<file path="config.mk">
export PLATFORM = ihp-sg13g2
export DESIGN_NAME = ser_tx_sched_flat
export DESIGN_NICKNAME = d
export VERILOG_FILES = /design/src/rtl/ser_tx_sched_if.sv /design/src/rtl/ser_tx_sched.sv /design/src/flat_wrapper.sv
export SDC_FILE = /design/constraint.sdc
export NUM_CORES = 1
export LEC_CHECK = 0
export BUFFER_PORTS_ARGS = -buffer_cell sg13g2_buf_2
export CORE_ASPECT_RATIO = 1.1
export CORE_UTILIZATION = 45
export CTS_CLUSTER_DIAMETER = 100
export DETAILED_ROUTE_END_ITERATION = 7
export PLACE_DENSITY = 0.73
export REMOVE_ABC_BUFFERS = 1
export SETUP_SLACK_MARGIN = 0.1
export SLEW_MARGIN = 20
export SYNTH_ARGS = -nofsm -noshare
export SYNTH_HDL_FRONTEND = slang
export SYNTH_SLANG_ARGS = --single-unit
</file>
<file path="constraint.sdc">
create_clock -name clk -period 1.8 [get_ports clk]
set_clock_uncertainty 0.15 [all_clocks]
set_input_delay 0.18 -clock clk [delete_from_list [all_inputs] [get_ports clk]]
set_output_delay 0.18 -clock clk [all_outputs]
set_load 0.05 [all_outputs]
</file>
<file path="src/rtl/ser_tx_sched_if.sv">
// Requester and serializer handshake bundle for ser_tx_sched.
// The slave modport is the scheduler; the master modport is its environment.
interface ser_tx_sched_if;
    logic        fwd_en;
    logic        fwd_valid;
    logic [31:0] fwd_data;
    logic        fwd_ready;
    logic        stat_valid;
    logic [31:0] stat_data;
    logic        stat_ready;
    logic        ser_ready;
    logic        ser_load;
    logic [31:0] ser_data;

    modport master (
        output fwd_en, fwd_valid, fwd_data, stat_valid, stat_data, ser_ready,
        input  fwd_ready, stat_ready, ser_load, ser_data
    );

    modport slave (
        input  fwd_en, fwd_valid, fwd_data, stat_valid, stat_data, ser_ready,
        output fwd_ready, stat_ready, ser_load, ser_data
    );
endinterface

</file>
<file path="src/rtl/ser_tx_sched.sv">
// Arbitrates forward and status words onto the shared 32-bit serializer,
// supervises the load/busy handshake and counts completed words per source.
module ser_tx_sched #(
    parameter int TIMEOUT    = 64,
    parameter int STARVE_MAX = 4,
    parameter int CNT_W      = 16
) (
    input  logic             clk,
    input  logic             rst,
    ser_tx_sched_if.slave    bus,
    output logic [CNT_W-1:0] fwd_cnt,
    output logic [CNT_W-1:0] stat_cnt,
    output logic             err_timeout,
    output logic             busy
);
    localparam logic [2:0] S_IDLE       = 3'd0;
    localparam logic [2:0] S_GRANT      = 3'd1;
    localparam logic [2:0] S_LOAD       = 3'd2;
    localparam logic [2:0] S_WAIT_START = 3'd3;
    localparam logic [2:0] S_WAIT_DONE  = 3'd4;

    localparam int TMR_W = $clog2(TIMEOUT + 1);
    localparam int STV_W = $clog2(STARVE_MAX + 1);
    localparam logic [TMR_W-1:0] TMR_LAST = TMR_W'(TIMEOUT - 1);
    localparam logic [STV_W-1:0] STV_FULL = STV_W'(STARVE_MAX);

    logic [2:0]       state_r;
    logic [2:0]       state_nx_s;
    logic [31:0]      hold_r;
    logic             src_fwd_r;
    logic [STV_W-1:0] starve_r;
    logic [TMR_W-1:0] timer_r;
    logic [TMR_W-1:0] timer_nx_s;
    logic             ser_load_r;
    logic [CNT_W-1:0] fwd_cnt_r;
    logic [CNT_W-1:0] stat_cnt_r;
    logic             err_r;
    logic             busy_r;

    logic idle_s;
    logic starve_full_s;
    logic fwd_ready_s;
    logic stat_ready_s;
    logic fwd_hs_s;
    logic stat_hs_s;
    logic timer_exp_s;
    logic done_s;
    logic tmo_s;

    // Ready generation; gated by rst so nothing is offered while in reset.
    always_comb begin
        idle_s        = (state_r == S_IDLE) && !rst;
        starve_full_s = (starve_r == STV_FULL);
        fwd_ready_s   = idle_s && bus.fwd_en && (!bus.stat_valid || starve_full_s);
        stat_ready_s  = idle_s && !fwd_ready_s;
        fwd_hs_s      = bus.fwd_valid && fwd_ready_s;
        stat_hs_s     = bus.stat_valid && stat_ready_s;
        timer_exp_s   = (timer_r == TMR_LAST);
    end

    // Next-state and handshake supervision timer.
    always_comb begin
        state_nx_s = state_r;
        timer_nx_s = timer_r;
        done_s     = 1'b0;
        tmo_s      = 1'b0;
        case (state_r)
            S_IDLE: begin
                if (fwd_hs_s || stat_hs_s) begin
                    state_nx_s = S_GRANT;
                end else begin
                    state_nx_s = S_IDLE;
                end
            end
            S_GRANT: begin
                if (bus.ser_ready) begin
                    state_nx_s = S_LOAD;
                end else begin
                    state_nx_s = S_GRANT;
                end
            end
            S_LOAD: begin
                state_nx_s = S_WAIT_START;
                timer_nx_s = '0;
            end
            S_WAIT_START: begin
                if (!bus.ser_ready) begin
                    state_nx_s = S_WAIT_DONE;
                    timer_nx_s = '0;
                end else if (timer_exp_s) begin
                    state_nx_s = S_IDLE;
                    timer_nx_s = '0;
                    tmo_s      = 1'b1;
                end else begin
                    timer_nx_s = timer_r + TMR_W'(1);
                end
            end
            S_WAIT_DONE: begin
                if (bus.ser_ready) begin
                    state_nx_s = S_IDLE;
                    timer_nx_s = '0;
                    done_s     = 1'b1;
                end else if (timer_exp_s) begin
                    state_nx_s = S_IDLE;
                    timer_nx_s = '0;
                    tmo_s      = 1'b1;
                end else begin
                    timer_nx_s = timer_r + TMR_W'(1);
                end
            end
            default: begin
                state_nx_s = S_IDLE;
                timer_nx_s = '0;
            end
        endcase
    end

    // State, holding register, starve tracking, counters and flags.
    always_ff @(posedge clk or posedge rst) begin
        if (rst) begin
            state_r    <= S_IDLE;
            timer_r    <= '0;
            hold_r     <= 32'd0;
            src_fwd_r  <= 1'b0;
            starve_r   <= '0;
            ser_load_r <= 1'b0;
            fwd_cnt_r  <= '0;
            stat_cnt_r <= '0;
            err_r      <= 1'b0;
            busy_r     <= 1'b0;
        end else begin
            state_r    <= state_nx_s;
            timer_r    <= timer_nx_s;
            ser_load_r <= (state_nx_s == S_LOAD);
            busy_r     <= (state_nx_s != S_IDLE);

            if (fwd_hs_s) begin
                hold_r    <= bus.fwd_data;
                src_fwd_r <= 1'b1;
            end else if (stat_hs_s) begin
                hold_r    <= bus.stat_data;
                src_fwd_r <= 1'b0;
            end

            // A pending fwd word only ages while it is both valid and enabled.
            if (!bus.fwd_valid || fwd_hs_s) begin
                starve_r <= '0;
            end else if (stat_hs_s && bus.fwd_en && !starve_full_s) begin
                starve_r <= starve_r + STV_W'(1);
            end

            if (done_s && src_fwd_r && (fwd_cnt_r != {CNT_W{1'b1}})) begin
                fwd_cnt_r <= fwd_cnt_r + CNT_W'(1);
            end
            if (done_s && !src_fwd_r && (stat_cnt_r != {CNT_W{1'b1}})) begin
                stat_cnt_r <= stat_cnt_r + CNT_W'(1);
            end
            if (tmo_s) begin
                err_r <= 1'b1;
            end
        end
    end

    assign bus.fwd_ready  = fwd_ready_s;
    assign bus.stat_ready = stat_ready_s;
    assign bus.ser_load   = ser_load_r;
    assign bus.ser_data   = hold_r;
    assign fwd_cnt        = fwd_cnt_r;
    assign stat_cnt       = stat_cnt_r;
    assign err_timeout    = err_r;
    assign busy           = busy_r;
endmodule

</file>
<file path="src/flat_wrapper.sv">
// flat-port wrapper written by rule: the top's interface ports become plain ports
module ser_tx_sched_flat 
#(
    parameter int TIMEOUT    = 64,
    parameter int STARVE_MAX = 4,
    parameter int CNT_W      = 16
)
  (clk, rst, fwd_cnt, stat_cnt, err_timeout, busy, bus_fwd_en, bus_fwd_valid, bus_fwd_data, bus_stat_valid, bus_stat_data, bus_ser_ready, bus_fwd_ready, bus_stat_ready, bus_ser_load, bus_ser_data);
  ser_tx_sched_if bus_i ();
  input  logic clk;
  input  logic rst;
  output logic [CNT_W-1:0] fwd_cnt;
  output logic [CNT_W-1:0] stat_cnt;
  output logic err_timeout;
  output logic busy;
  input wire logic [$bits(bus_i.fwd_en)-1:0] bus_fwd_en;
  input wire logic [$bits(bus_i.fwd_valid)-1:0] bus_fwd_valid;
  input wire logic [$bits(bus_i.fwd_data)-1:0] bus_fwd_data;
  input wire logic [$bits(bus_i.stat_valid)-1:0] bus_stat_valid;
  input wire logic [$bits(bus_i.stat_data)-1:0] bus_stat_data;
  input wire logic [$bits(bus_i.ser_ready)-1:0] bus_ser_ready;
  output wire logic [$bits(bus_i.fwd_ready)-1:0] bus_fwd_ready;
  output wire logic [$bits(bus_i.stat_ready)-1:0] bus_stat_ready;
  output wire logic [$bits(bus_i.ser_load)-1:0] bus_ser_load;
  output wire logic [$bits(bus_i.ser_data)-1:0] bus_ser_data;
  assign bus_i.fwd_en = bus_fwd_en;
  assign bus_i.fwd_valid = bus_fwd_valid;
  assign bus_i.fwd_data = bus_fwd_data;
  assign bus_i.stat_valid = bus_stat_valid;
  assign bus_i.stat_data = bus_stat_data;
  assign bus_i.ser_ready = bus_ser_ready;
  assign bus_fwd_ready = bus_i.fwd_ready;
  assign bus_stat_ready = bus_i.stat_ready;
  assign bus_ser_load = bus_i.ser_load;
  assign bus_ser_data = bus_i.ser_data;
  ser_tx_sched #(.TIMEOUT(TIMEOUT), .STARVE_MAX(STARVE_MAX), .CNT_W(CNT_W)) u_core (.clk(clk), .rst(rst), .bus(bus_i), .fwd_cnt(fwd_cnt), .stat_cnt(stat_cnt), .err_timeout(err_timeout), .busy(busy));
endmodule
</file>
; Yosys cells after proc, flatten, opt, wreduce, memory -nomap -nowiden
; Index checks and enable logic that the tools add are counted.
[classes]
addsub = 4
eq_ne = 9
n_reduce_logical = 26
n_mux = 22
[op_table]
columns = operator, count
row1 = 2-to-1 mux 32 bit, 2
row2 = adder 16 x 1 -> 16 bit (second input constant), 2
row3 = inequality test 16 bit (second input constant), 2
row4 = 2-to-1 mux 7 bit, 3
row5 = case mux 7 bit (3 select lines), 1
row6 = 2-to-1 mux 3 bit, 5
row7 = case mux 3 bit (5 select lines), 1
row8 = logical AND 1 bit, 12
row9 = equality test 3 x 2 -> 1 bit (second input constant), 3
row10 = 2-to-1 mux 1 bit, 8
row11 = adder 7 x 1 -> 7 bit (second input constant), 1
row12 = equality test 7 x 6 -> 1 bit (second input constant), 1
row13 = equality test 3 bit (second input constant), 2
row14 = zero test 1 bit, 6
row15 = nonzero test 2 bit, 2
row16 = adder 3 x 1 -> 3 bit (second input constant), 1
row17 = equality test 3 x 1 -> 1 bit (second input constant), 1
row18 = zero test 3 bit, 1
row19 = logical OR 1 bit, 3
row20 = nonzero test 3 bit, 1
row21 = 2-to-1 mux 2 bit, 1
row22 = case mux 1 bit (2 select lines), 1
row23 = OR reduction 2 bit, 1
[totals]
regBits = 81

; Logic depth before layout (Yosys ltp)
; Gate-level depths: netlist of run 1.
[logic_depth]
word_depth = 11
ltp_mapped = 6

; Least setup slack after synthesis of run 1
; OpenSTA, ideal clock, no wires.
[synth_path]
path_kind = flip-flop to flip-flop
startpoint = reg u_core.stat_cnt_r[2], in the netlist u_core.stat_cnt[2]
endpoint = reg u_core.stat_cnt_r[14], in the netlist u_core.stat_cnt[14]
setup_ns = 0.124
setup_slack_ns = 0.387
path_stages_with_launch = 5
arrival_time_ns = 1.139
path_buffers = 0
synth_period_minus_slack_ns = 1.413
cell_sequence = dfrbpq_1 -> nand4_1 -> nor3_2 -> and4_1 -> mux2_1
[synth_between]
elab_chain_cells = 2
elab_cells_between_ends = 3
cone_classes = add/sub: 1 / eq/ne: 1 / reduce/logical: 1
[synth_lines]
columns = item, line
row1 = start: declaration, ser_tx_sched.sv:36  ; logic [CNT_W-1:0] stat_cnt_r;
row2 = start signal: assignment, ser_tx_sched.sv:156  ; stat_cnt_r <= stat_cnt_r + CNT_W'(1);
row3 = branches (longest 2 deep; another with adder 16 x 1 -> 16 bit), -
; Parallel ways; which one is timed is not known.
; A chain may end at the register's enable or synchronous reset.

; Worst setup path after layout of run 1
[layout_path]
startpoint = reg u_core.state_r[0]
endpoint = out bus_fwd_ready
[layout_between]
elab_chain_cells = 4
[layout_lines]
columns = item, line
row1 = start: declaration, ser_tx_sched.sv:27  ; logic [2:0] state_r;
row2 = start signal: assignment, ser_tx_sched.sv:132  ; state_r <= state_nx_s;
row3 = zero test 3 bit, ser_tx_sched.sv:52  ; idle_s = (state_r == S_IDLE) && !rst;
row4 = logical AND 1 bit, ser_tx_sched.sv:52
row5 = logical AND 1 bit (2 in series), ser_tx_sched.sv:54  ; fwd_ready_s = idle_s && bus.fwd_en && (!bus.stat_valid || starve_full_s);
row6 = end: declaration, flat_wrapper.sv:22  ; output wire logic [$bits(bus_i.fwd_ready)-1:0] bus_fwd_ready;
; Every way passes these cells.

==> results of run 1 <==
[state kept, by name, summed over array words and instances (netlist names)]
name                 cells
u_core.bus.ser_data     32
u_core.stat_cnt         16
u_core.timer_r           7
u_core.busy              1
u_core.err_timeout       1
u_core.src_fwd_r         1
u_core.bus.ser_load      1
u_core.fwd_cnt          16
u_core.starve_r          3
u_core.state_r           3
[routing by layer]
layer,vias to the layer above,track usage,wire [µm]
Metal3,182,0.147,7980
Metal1,2087,-,-
Metal4,0,0.00687,1170
Metal2,1955,0.247,9890
Metal5,-,0,0
[worst max-delay path: cells and delay by family (launching register included)]
family / cells / cell delay (ps)
buffers and inverters: 2 / 310
DFF: 1 / 220
and+or+nand+nor: 3 / 370
[layout by cell type, fill, tap and decap left out, drive strengths merged, types with 7 or more instances in the layout]
cell type    synthesis  final
inv                 80     95
nand4               14     14
a21oi               21     21
dfrbpq              81     81
o21ai               12     12
nand2               23     23
nor4                 9      9
a221oi              33     33
nand3               10     10
nor2                22     22
nor2b                7      7
nand2b               8      8
and2                 7      7
xnor2               11     11
dlygate4sd3          0     67
mux2                10     10
nor3                42     42
buf                 18    197
[worst max path at each step]
stage / from / slack (ps) / end
floorplan: rst / -140 / u_core.bus.ser_data[0]
global placement: bus_ser_ready / 310 / u_core.fwd_cnt[13]
detailed placement: u_core.state_r[2] / 270 / u_core.bus.ser_data[30]
CTS: u_core.state_r[0] / 130 / bus_fwd_ready
global route: u_core.state_r[0] / 140 / bus_fwd_ready
finish: u_core.state_r[0] / 230 / bus_fwd_ready
[final cells by class]
class	instances	area, µm²
fill	735	5760
sequential	81	3970
multi-input combinational	258	2810
timing repair buffer	247	2680
inverter	80	435
clock buffer	17	392
clock inverter	15	81.6
[power by group through the flow]
| stage | clock (µW) | sequential [µW] | combinational (µW) |
|---|---|---|---|
| 2_1_floorplan | 0 | 3880 | 523 |
| 3_5_place_dp | 0 | 3270 | 1750 |
| 3_3_place_gp | 0 | 3260 | 1720 |
| 4_1_cts | 1210 | 3250 | 1840 |
| 6_report | 1180 | 3260 | 1870 |
| 5_1_grt | 1290 | 3300 | 1990 |
[kinds of logic (layout without fill, tap and decap cells)]
family | after synthesis | in the layout | synth area share
xor gates and xnor gates | 16 | 16 | 0.0313
muxes | 10 | 10 | 0.0244
buffers and inverters | 98 | 359 | 0.0886
AOI/OAI and AO/OA | 72 | 72 | 0.116
DFF | 81 | 81 | 0.534
and+or+nand+nor | 160 | 160 | 0.206
[stage by stage]
step	std cells	setup slack, ps	total power, µW	setup TNS, ps
after detailed placement	597	266	5020	0
after global placement	597	314	4980	0
after floorplan	419	-142	4400	-11540
after CTS	696	126	6300	0
final	698	229	6310	0
after global routing	698	141	6580	0
[repair_timing]
action	in CTS	in global routing
setup buffers	0	2
hold endpoints to repair	38	0
pin swaps	1	1
hold buffers	67	0
setup endpoints to repair	1	1
==> flow_summary.ini, run 1 <==
[critical_path]
crit_path_start_kind = flip-flop
reg2reg_depth = 7
worst_ep_required_time_ps = 1470
r2r_slack_ps = 270
slowest_stage = dfrbpq_1
worstPathCellList = nor4_2 -> buf_2 -> nand2_2 -> nor2_1 -> buf_2
path_max_fanout = 6
r2r-end = u_core.bus.ser_data[25]
endpoint_kind = primary output
crit_type = flip-flop to primary output
r2r_start = u_core.state_r[0]
max_stage_delay_ps = 220
cp_common_cell = buf_2
arrival_ps = 1240

[timing]
drv_slew = 0
drv_fanout = 1
fin_crit_ps = 1570
rsz0062_at_grt = false
tightest_slew_ps = 399
post-route-period-util = 0.873
fmax_mhz = 637
setup_violations = 0
maxSlewHeadroom = 0.841
hold_slack_ps = 25.8
hold_viol = 0

[clock_network]
clk_pin_slew_ps = 30
clkSinkCount = 81
cts_resized = 0
clock_latency_ps = 340
clock_path_buffers = 2
cts_buffers = 17
cts_htree_levels = 4
cts-root-buf = buf_4
cts_tree = done

[routing]
ant_nets = 0
vias_per_cell = 6.05
routed_wl_um = 19000
vias = 4224
post-route-drc-count = 0
dr.pass1.iters = 4
wl_per_cell_um = 27.3
drt-initial-drc-count = 290

[floorplan]
core_mm2 = 0.0161
nWellTaps = 0
ios = 139
fp.dieH_um = 170
start_util = 0.461
row_count = 35
die_w_um = 158
dieArea_mm2 = 0.0267

[hold_path]
hp-start = bus_fwd_en
hold_depth = 4
hp-class = input pin to flip-flop
hold_end = u_core.starve_r[1]

[synth]
synth_area_leaders = dfrbpq_1 53%, a221oi_1 6.4%, inv_1 5.9%, nor3_1 4.9%, mux2_1 2.4%
synth-main-ff-cell = dfrbpq_1
synth_warnings = 1
synth_cell_type_count = 35
synth-seq-cells = 81
synth_most_common_cell = dfrbpq_1
syn_area_mm2 = 0.00743
synth_top_area_frac = 0.534
yosys.area.top_type = dfrbpq_1
synthTopCellsByCount = 81 x dfrbpq_1, 80 x inv_1, 40 x nor3_1
syn_avg_cell_area_um2 = 17.0
yosysSeqAreaShare = 0.534
synthCells = 437

[pwr]
clockPowerShare = 0.187
pwr_density_cell_mw_per_mm2 = 609
peakVddDrop_mv = 10.5
intPower_uw = 4360
power_leakage_uw = 0.451
p_sw_frac = 0.309
p_seq_frac = 0.516
p_sw_uw = 1950
comb_power_share = 0.297

[cells_and_area]
final_util = 0.643
final_layout_size_suffix_gt1_frac = 0.249
syn_to_final_growth_pct = 39.5
nets = 755
fin_area_mm2 = 0.0104
antenna_cells = 0

[status]
violations = fanout limit
status = finished with violations

[grt]
antenna_found_initial = 0
track_usage = 0.0974
grt_pass1_vias = 4247
grt_max_degree = 17
grt_pass1_wl_um = 29400
globalRouteOverflowTotal = 0

[placed_design]
hpwl_um = 12500
gp_congestion = 0.618
dpl_cell_area_mm2 = 0.00878
portBuffers = 138

[run]
cap_violations = 0
Note: power is estimated with default switching activity, not from simulation.
==> run 2, diff against run 1 <==
CORE_MARGIN = 18   (was unset)
==> flow_summary.ini, run 2 (synthesized netlist as in run 1, its figures left out) <==
[cells_and_area]
largest_reg_flops = 32
antenna_cells = 0
final_util = 0.645
layout_common_cells = 141 x buf_2, 95 x inv_1, 81 x dfrbpq_1, 67 x dlygate4sd3_1, 45 x buf_1
seq_area_mm2 = 0.00397
layout_commonest_cell = buf_2
final_layout_size_suffix_gt1_frac = 0.243
fillCellCount = 763
multiInputGateArea_mm2 = 0.00281
nets = 762
syn_to_final_growth_pct = 39.9

[routing]
routed_wl_um = 19700
wl_per_cell_um = 28.0
post-route-drc-count = 0
drt-initial-drc-count = 288
ant_nets = 0
vias = 4258
vias_per_cell = 6.04
dr.pass1.iters = 4

[floorplan]
start_util = 0.461
dieArea_mm2 = 0.0271
nWellTaps = 0
die_w_um = 159
core_mm2 = 0.0161
row_count = 35
fp.dieH_um = 171
ios = 139

[run]
cap_violations = 0

[status]
violations = fanout limit
status = finished with violations

[grt]
busiest_layer = Metal2
use_metal4 = 0.0151
antenna_found_initial = 0
grt_pass1_wl_um = 30300
globalRouteOverflowTotal = 0
grt_use_metal3 = 0.134
grt_pass1_vias = 4323
track_usage = 0.0990
grt_max_degree = 17
metal2_usage = 0.268

[critical_path]
arrival_ps = 1270
crit_path_start_kind = flip-flop
endpoint_kind = primary output
r2r_slack_ps = 290
crit_type = flip-flop to primary output
worst_ep_required_time_ps = 1470
path_max_fanout = 7

[timing]
post-route-period-util = 0.891
drv_slew = 0
hold_slack_ps = 21.6
tightest_slew_ps = 367
hold_viol = 0
fin_crit_ps = 1600
setup_violations = 0
rsz0062_at_grt = false
maxSlewHeadroom = 0.854
drv_fanout = 1
fmax_mhz = 624

[pwr]
peakVddDrop_mv = 7.23
power_leakage_uw = 0.441
finalPower_uw = 6350
pwr_density_cell_mw_per_mm2 = 611

[clock_network]
cts_htree_levels = 4
cts-root-buf = buf_4
cts_resized = 0
clkSinkCount = 81
clock_latency_ps = 340
cts_tree = done
clock_path_buffers = 2
cts_buffers = 17
clk_pin_slew_ps = 40

[hold_path]
hp-class = input pin to flip-flop

[placed_design]
hpwl_um = 12900
gp_congestion = 0.601
portBuffers = 138
-- run 2: cell types whose count changed in the layout (fill, tap and decap cells not counted), sizes merged --
cell and delta:
buf +7
-- run 2: final timing paths --
path	end	from	depth (start not counted)
min reg2reg	u_core.err_timeout	u_core.err_timeout	2
max reg2reg	u_core.fwd_cnt[14]	u_core.state_r[2]	5
max	bus_fwd_ready	u_core.starve_r[2]	5
max in group asynchronous	u_core.bus.ser_data[22]	rst	4
min in group asynchronous	u_core.src_fwd_r	rst	2
min	u_core.starve_r[0]	bus_fwd_en	4
-- run 2: what timing repair did --
action	4_1_cts	5_1_grt
pin swaps	1	2
cloned	0	0
endpoints found under the hold margin	39	0
endpoints found under the setup margin	1	1
hold buffers	67	0
setup buffers	0	6
-- run 2: where the power goes --
group / total (µW) / switching [µW] / internal, µW
clock: 1190 / 498 / 695
sequential: 3270 / 246 / 3030
combinational: 1880 / 1250 / 636
total: 6350 / 1990 / 4360
-- run 2: final cells by class --
| type | instances | share of cell area |
|---|---|---|
| multi-input cells | 258 | 0.270 |
| flip-flops and latches | 81 | 0.382 |
| clock inverters | 15 | 0.00785 |
| inverters | 80 | 0.0419 |
| clock buffers | 17 | 0.0377 |
| repair buffers | 254 | 0.261 |
-- run 2: routing by layer --
metal / wire (µm) / part of all wire
Metal2: 10500 / 0.53
Metal3: 7730 / 0.39
Metal4: 1460 / 0.074
Metal5: 0 / 0
-- run 2: worst max-delay path, stage by stage (launching register included) --
cell,delay (ps)
dfrbpq_1,210
nor2b_2,180
a21oi_2,100
buf_1,160
nor2_1,120
buf_2,180
-- run 2: through the flow --
stage | setup TNS [ps] | instance area [µm²] | cells | worst slack [ps]
after global routing | 0 | 10400 | 705 | 138
after CTS | 0 | 10400 | 699 | 124
final | 0 | 10400 | 705 | 196
after global placement | 0 | 8780 | 600 | 361
after floorplan | -11540 | 7210 | 419 | -142
after detailed placement | 0 | 8780 | 600 | 293
==> run 3, diff against run 2 <==
--- a/config.mk
+++ b/config.mk
@@ -12,4 +12,5 @@
 export CTS_CLUSTER_DIAMETER = 100
 export DETAILED_ROUTE_END_ITERATION = 7
+export GPL_TIMING_DRIVEN = 0
 export PLACE_DENSITY = 0.73
 export REMOVE_ABC_BUFFERS = 1
--- a/constraint.sdc
+++ b/constraint.sdc
@@ -3,3 +3,3 @@
 set_input_delay 0.18 -clock clk [delete_from_list [all_inputs] [get_ports clk]]
 set_output_delay 0.18 -clock clk [all_outputs]
-set_load 0.05 [all_outputs]
+set_load 0.1 [all_outputs]
==> flow_summary.ini, run 3 (synthesized netlist as in run 1, its figures left out) <==
[routing]
wl_metal3_um = 7960
routed_wl_um = 19900
dr.pass1.iters = 5
post-route-drc-count = 0
vias_per_cell = 6.11
wl_metal2_um = 10000
wl_metal4_um = 1860
ant_nets = 0
vias = 4303
highest_layer = Metal5
wl_per_cell_um = 28.2
drt-initial-drc-count = 327

[placed_design]
portBuffers = 138
hpwl_um = 13000
dp_cells = 601
dpl_cell_area_mm2 = 0.00878
gp_congestion = 0.599

[clock_network]
clk_pin_slew_ps = 40
clock_path_buffers = 2
cts_buffers = 17
clkSinkCount = 81
clock_latency_ps = 330
cts-root-buf = buf_4
cts_htree_levels = 4
cts_tree = done

[critical_path]
worstPathCellList = nor2b_2 -> buf_1 -> a21oi_1 -> o21ai_1 -> buf_1 -> buf_1 -> buf_2 -> a221oi_1
critPathBufInv = 4
crit_type = flip-flop to flip-flop
max_stage_delay_ps = 210
cp_common_cell = buf_1
crit_path_start_kind = flip-flop
crit_family = buffers and inverters
slowest_stage = dfrbpq_1
worst_ep_required_time_ps = 1850
path_max_fanout = 8
endpoint_kind = flip-flop
arrival_ps = 1680

[grt]
grt_pass1_vias = 4233
grt_max_degree = 17
antenna_found_initial = 0
globalRouteOverflowTotal = 0
track_usage = 0.0977
grt_pass1_wl_um = 29900

[timing]
hold_viol = 0
rsz0062_at_grt = false
drv_fanout = 1
finalSetupTns_ps = 0
fmax_mhz = 614
setup_violations = 0
drv_slew = 0
hold_slack_ps = 25.1
tightest_slew_ps = 398
post-route-period-util = 0.905
fin_crit_ps = 1630
maxSlewHeadroom = 0.841

[floorplan]
fp.dieH_um = 171
start_util = 0.461
core_mm2 = 0.0161
die_w_um = 159
nWellTaps = 0
row_count = 35
ios = 139
dieArea_mm2 = 0.0271

[pwr]
peakVddDrop_mv = 11.6
pwr_density_cell_mw_per_mm2 = 680
power_leakage_uw = 0.443

[cells_and_area]
stdcell_count = 704
syn_to_final_growth_pct = 40.4
layout_commonest_cell = buf_2
final_layout_size_suffix_gt1_frac = 0.253
fillCellCount = 755
multiInputGateArea_mm2 = 0.00281
antenna_cells = 0
nets = 761
layout_common_cells = 143 x buf_2, 95 x inv_1, 79 x dfrbpq_1, 67 x dlygate4sd3_1, 40 x buf_1
seq_area_mm2 = 0.00397
fin_area_mm2 = 0.0104
largest_reg_flops = 32

[hold_path]
hp-class = input pin to flip-flop

[status]
violations = fanout limit
status = finished with violations

[run]
cap_violations = 0
run 3: cell types whose count changed in the layout (fill, tap and decap cells not counted), sizes merged:
cell	delta
buf	-1
run 3: worst min-delay path, cell delays in order:
cell     delay [ps]
buf_2            80
nand2_2         100
nand2_1          60
a21oi_1          60
run 3: path summary, 6_finish.rpt:
kind                                    startpoint                 endpoint  slack (ps)  depth (start not counted)
worst max-delay path            u_core.starve_r[2]  u_core.bus.ser_data[29]         170                          8
worst min-delay path                    bus_fwd_en       u_core.starve_r[0]          30                          4
worst max register to register  u_core.starve_r[2]  u_core.bus.ser_data[29]         170                          8
worst min register to register   u_core.timer_r[6]        u_core.timer_r[6]         130                          2
max in group asynchronous                      rst  u_core.bus.ser_data[10]         860                          5
min in group asynchronous                      rst       u_core.stat_cnt[6]         160                          3
run 3: where the power goes:
group	switching, µW	total (µW)	internal (µW)
logic	1990	2640	651
registers	225	3250	3030
clock network	509	1200	695
run 3: cell type report:
type | count | area share
clock buffers | 17 | 0.0376
repair buffers | 253 | 0.263
flip-flops and latches | 81 | 0.381
clock inverters | 15 | 0.00782
inverters | 80 | 0.0417
multi-input cells | 258 | 0.269
run 3: routing by layer:
metal	global-route usage	up-vias
Metal3	0.136	241
Metal4	0.0177	2
Metal1	-	2095
Metal5	0	-
Metal2	0.256	1965
run 3: what timing repair did:
item,CTS,global route
pin swaps,1,1
gates resized for setup,4,10
hold endpoints to repair,39,0
hold buffers,67,0
setup buffers,3,1
setup endpoints to repair,7,25
run 3: through the flow:
stage               power [µW]   util  worst slack (ps)
floorplan                 5130      -              -142
global placement          5650  0.525              -730
detailed placement        5730  0.544              56.8
CTS                       7030  0.644               115
global route              7330  0.647               103
finish                    7100  0.647               171
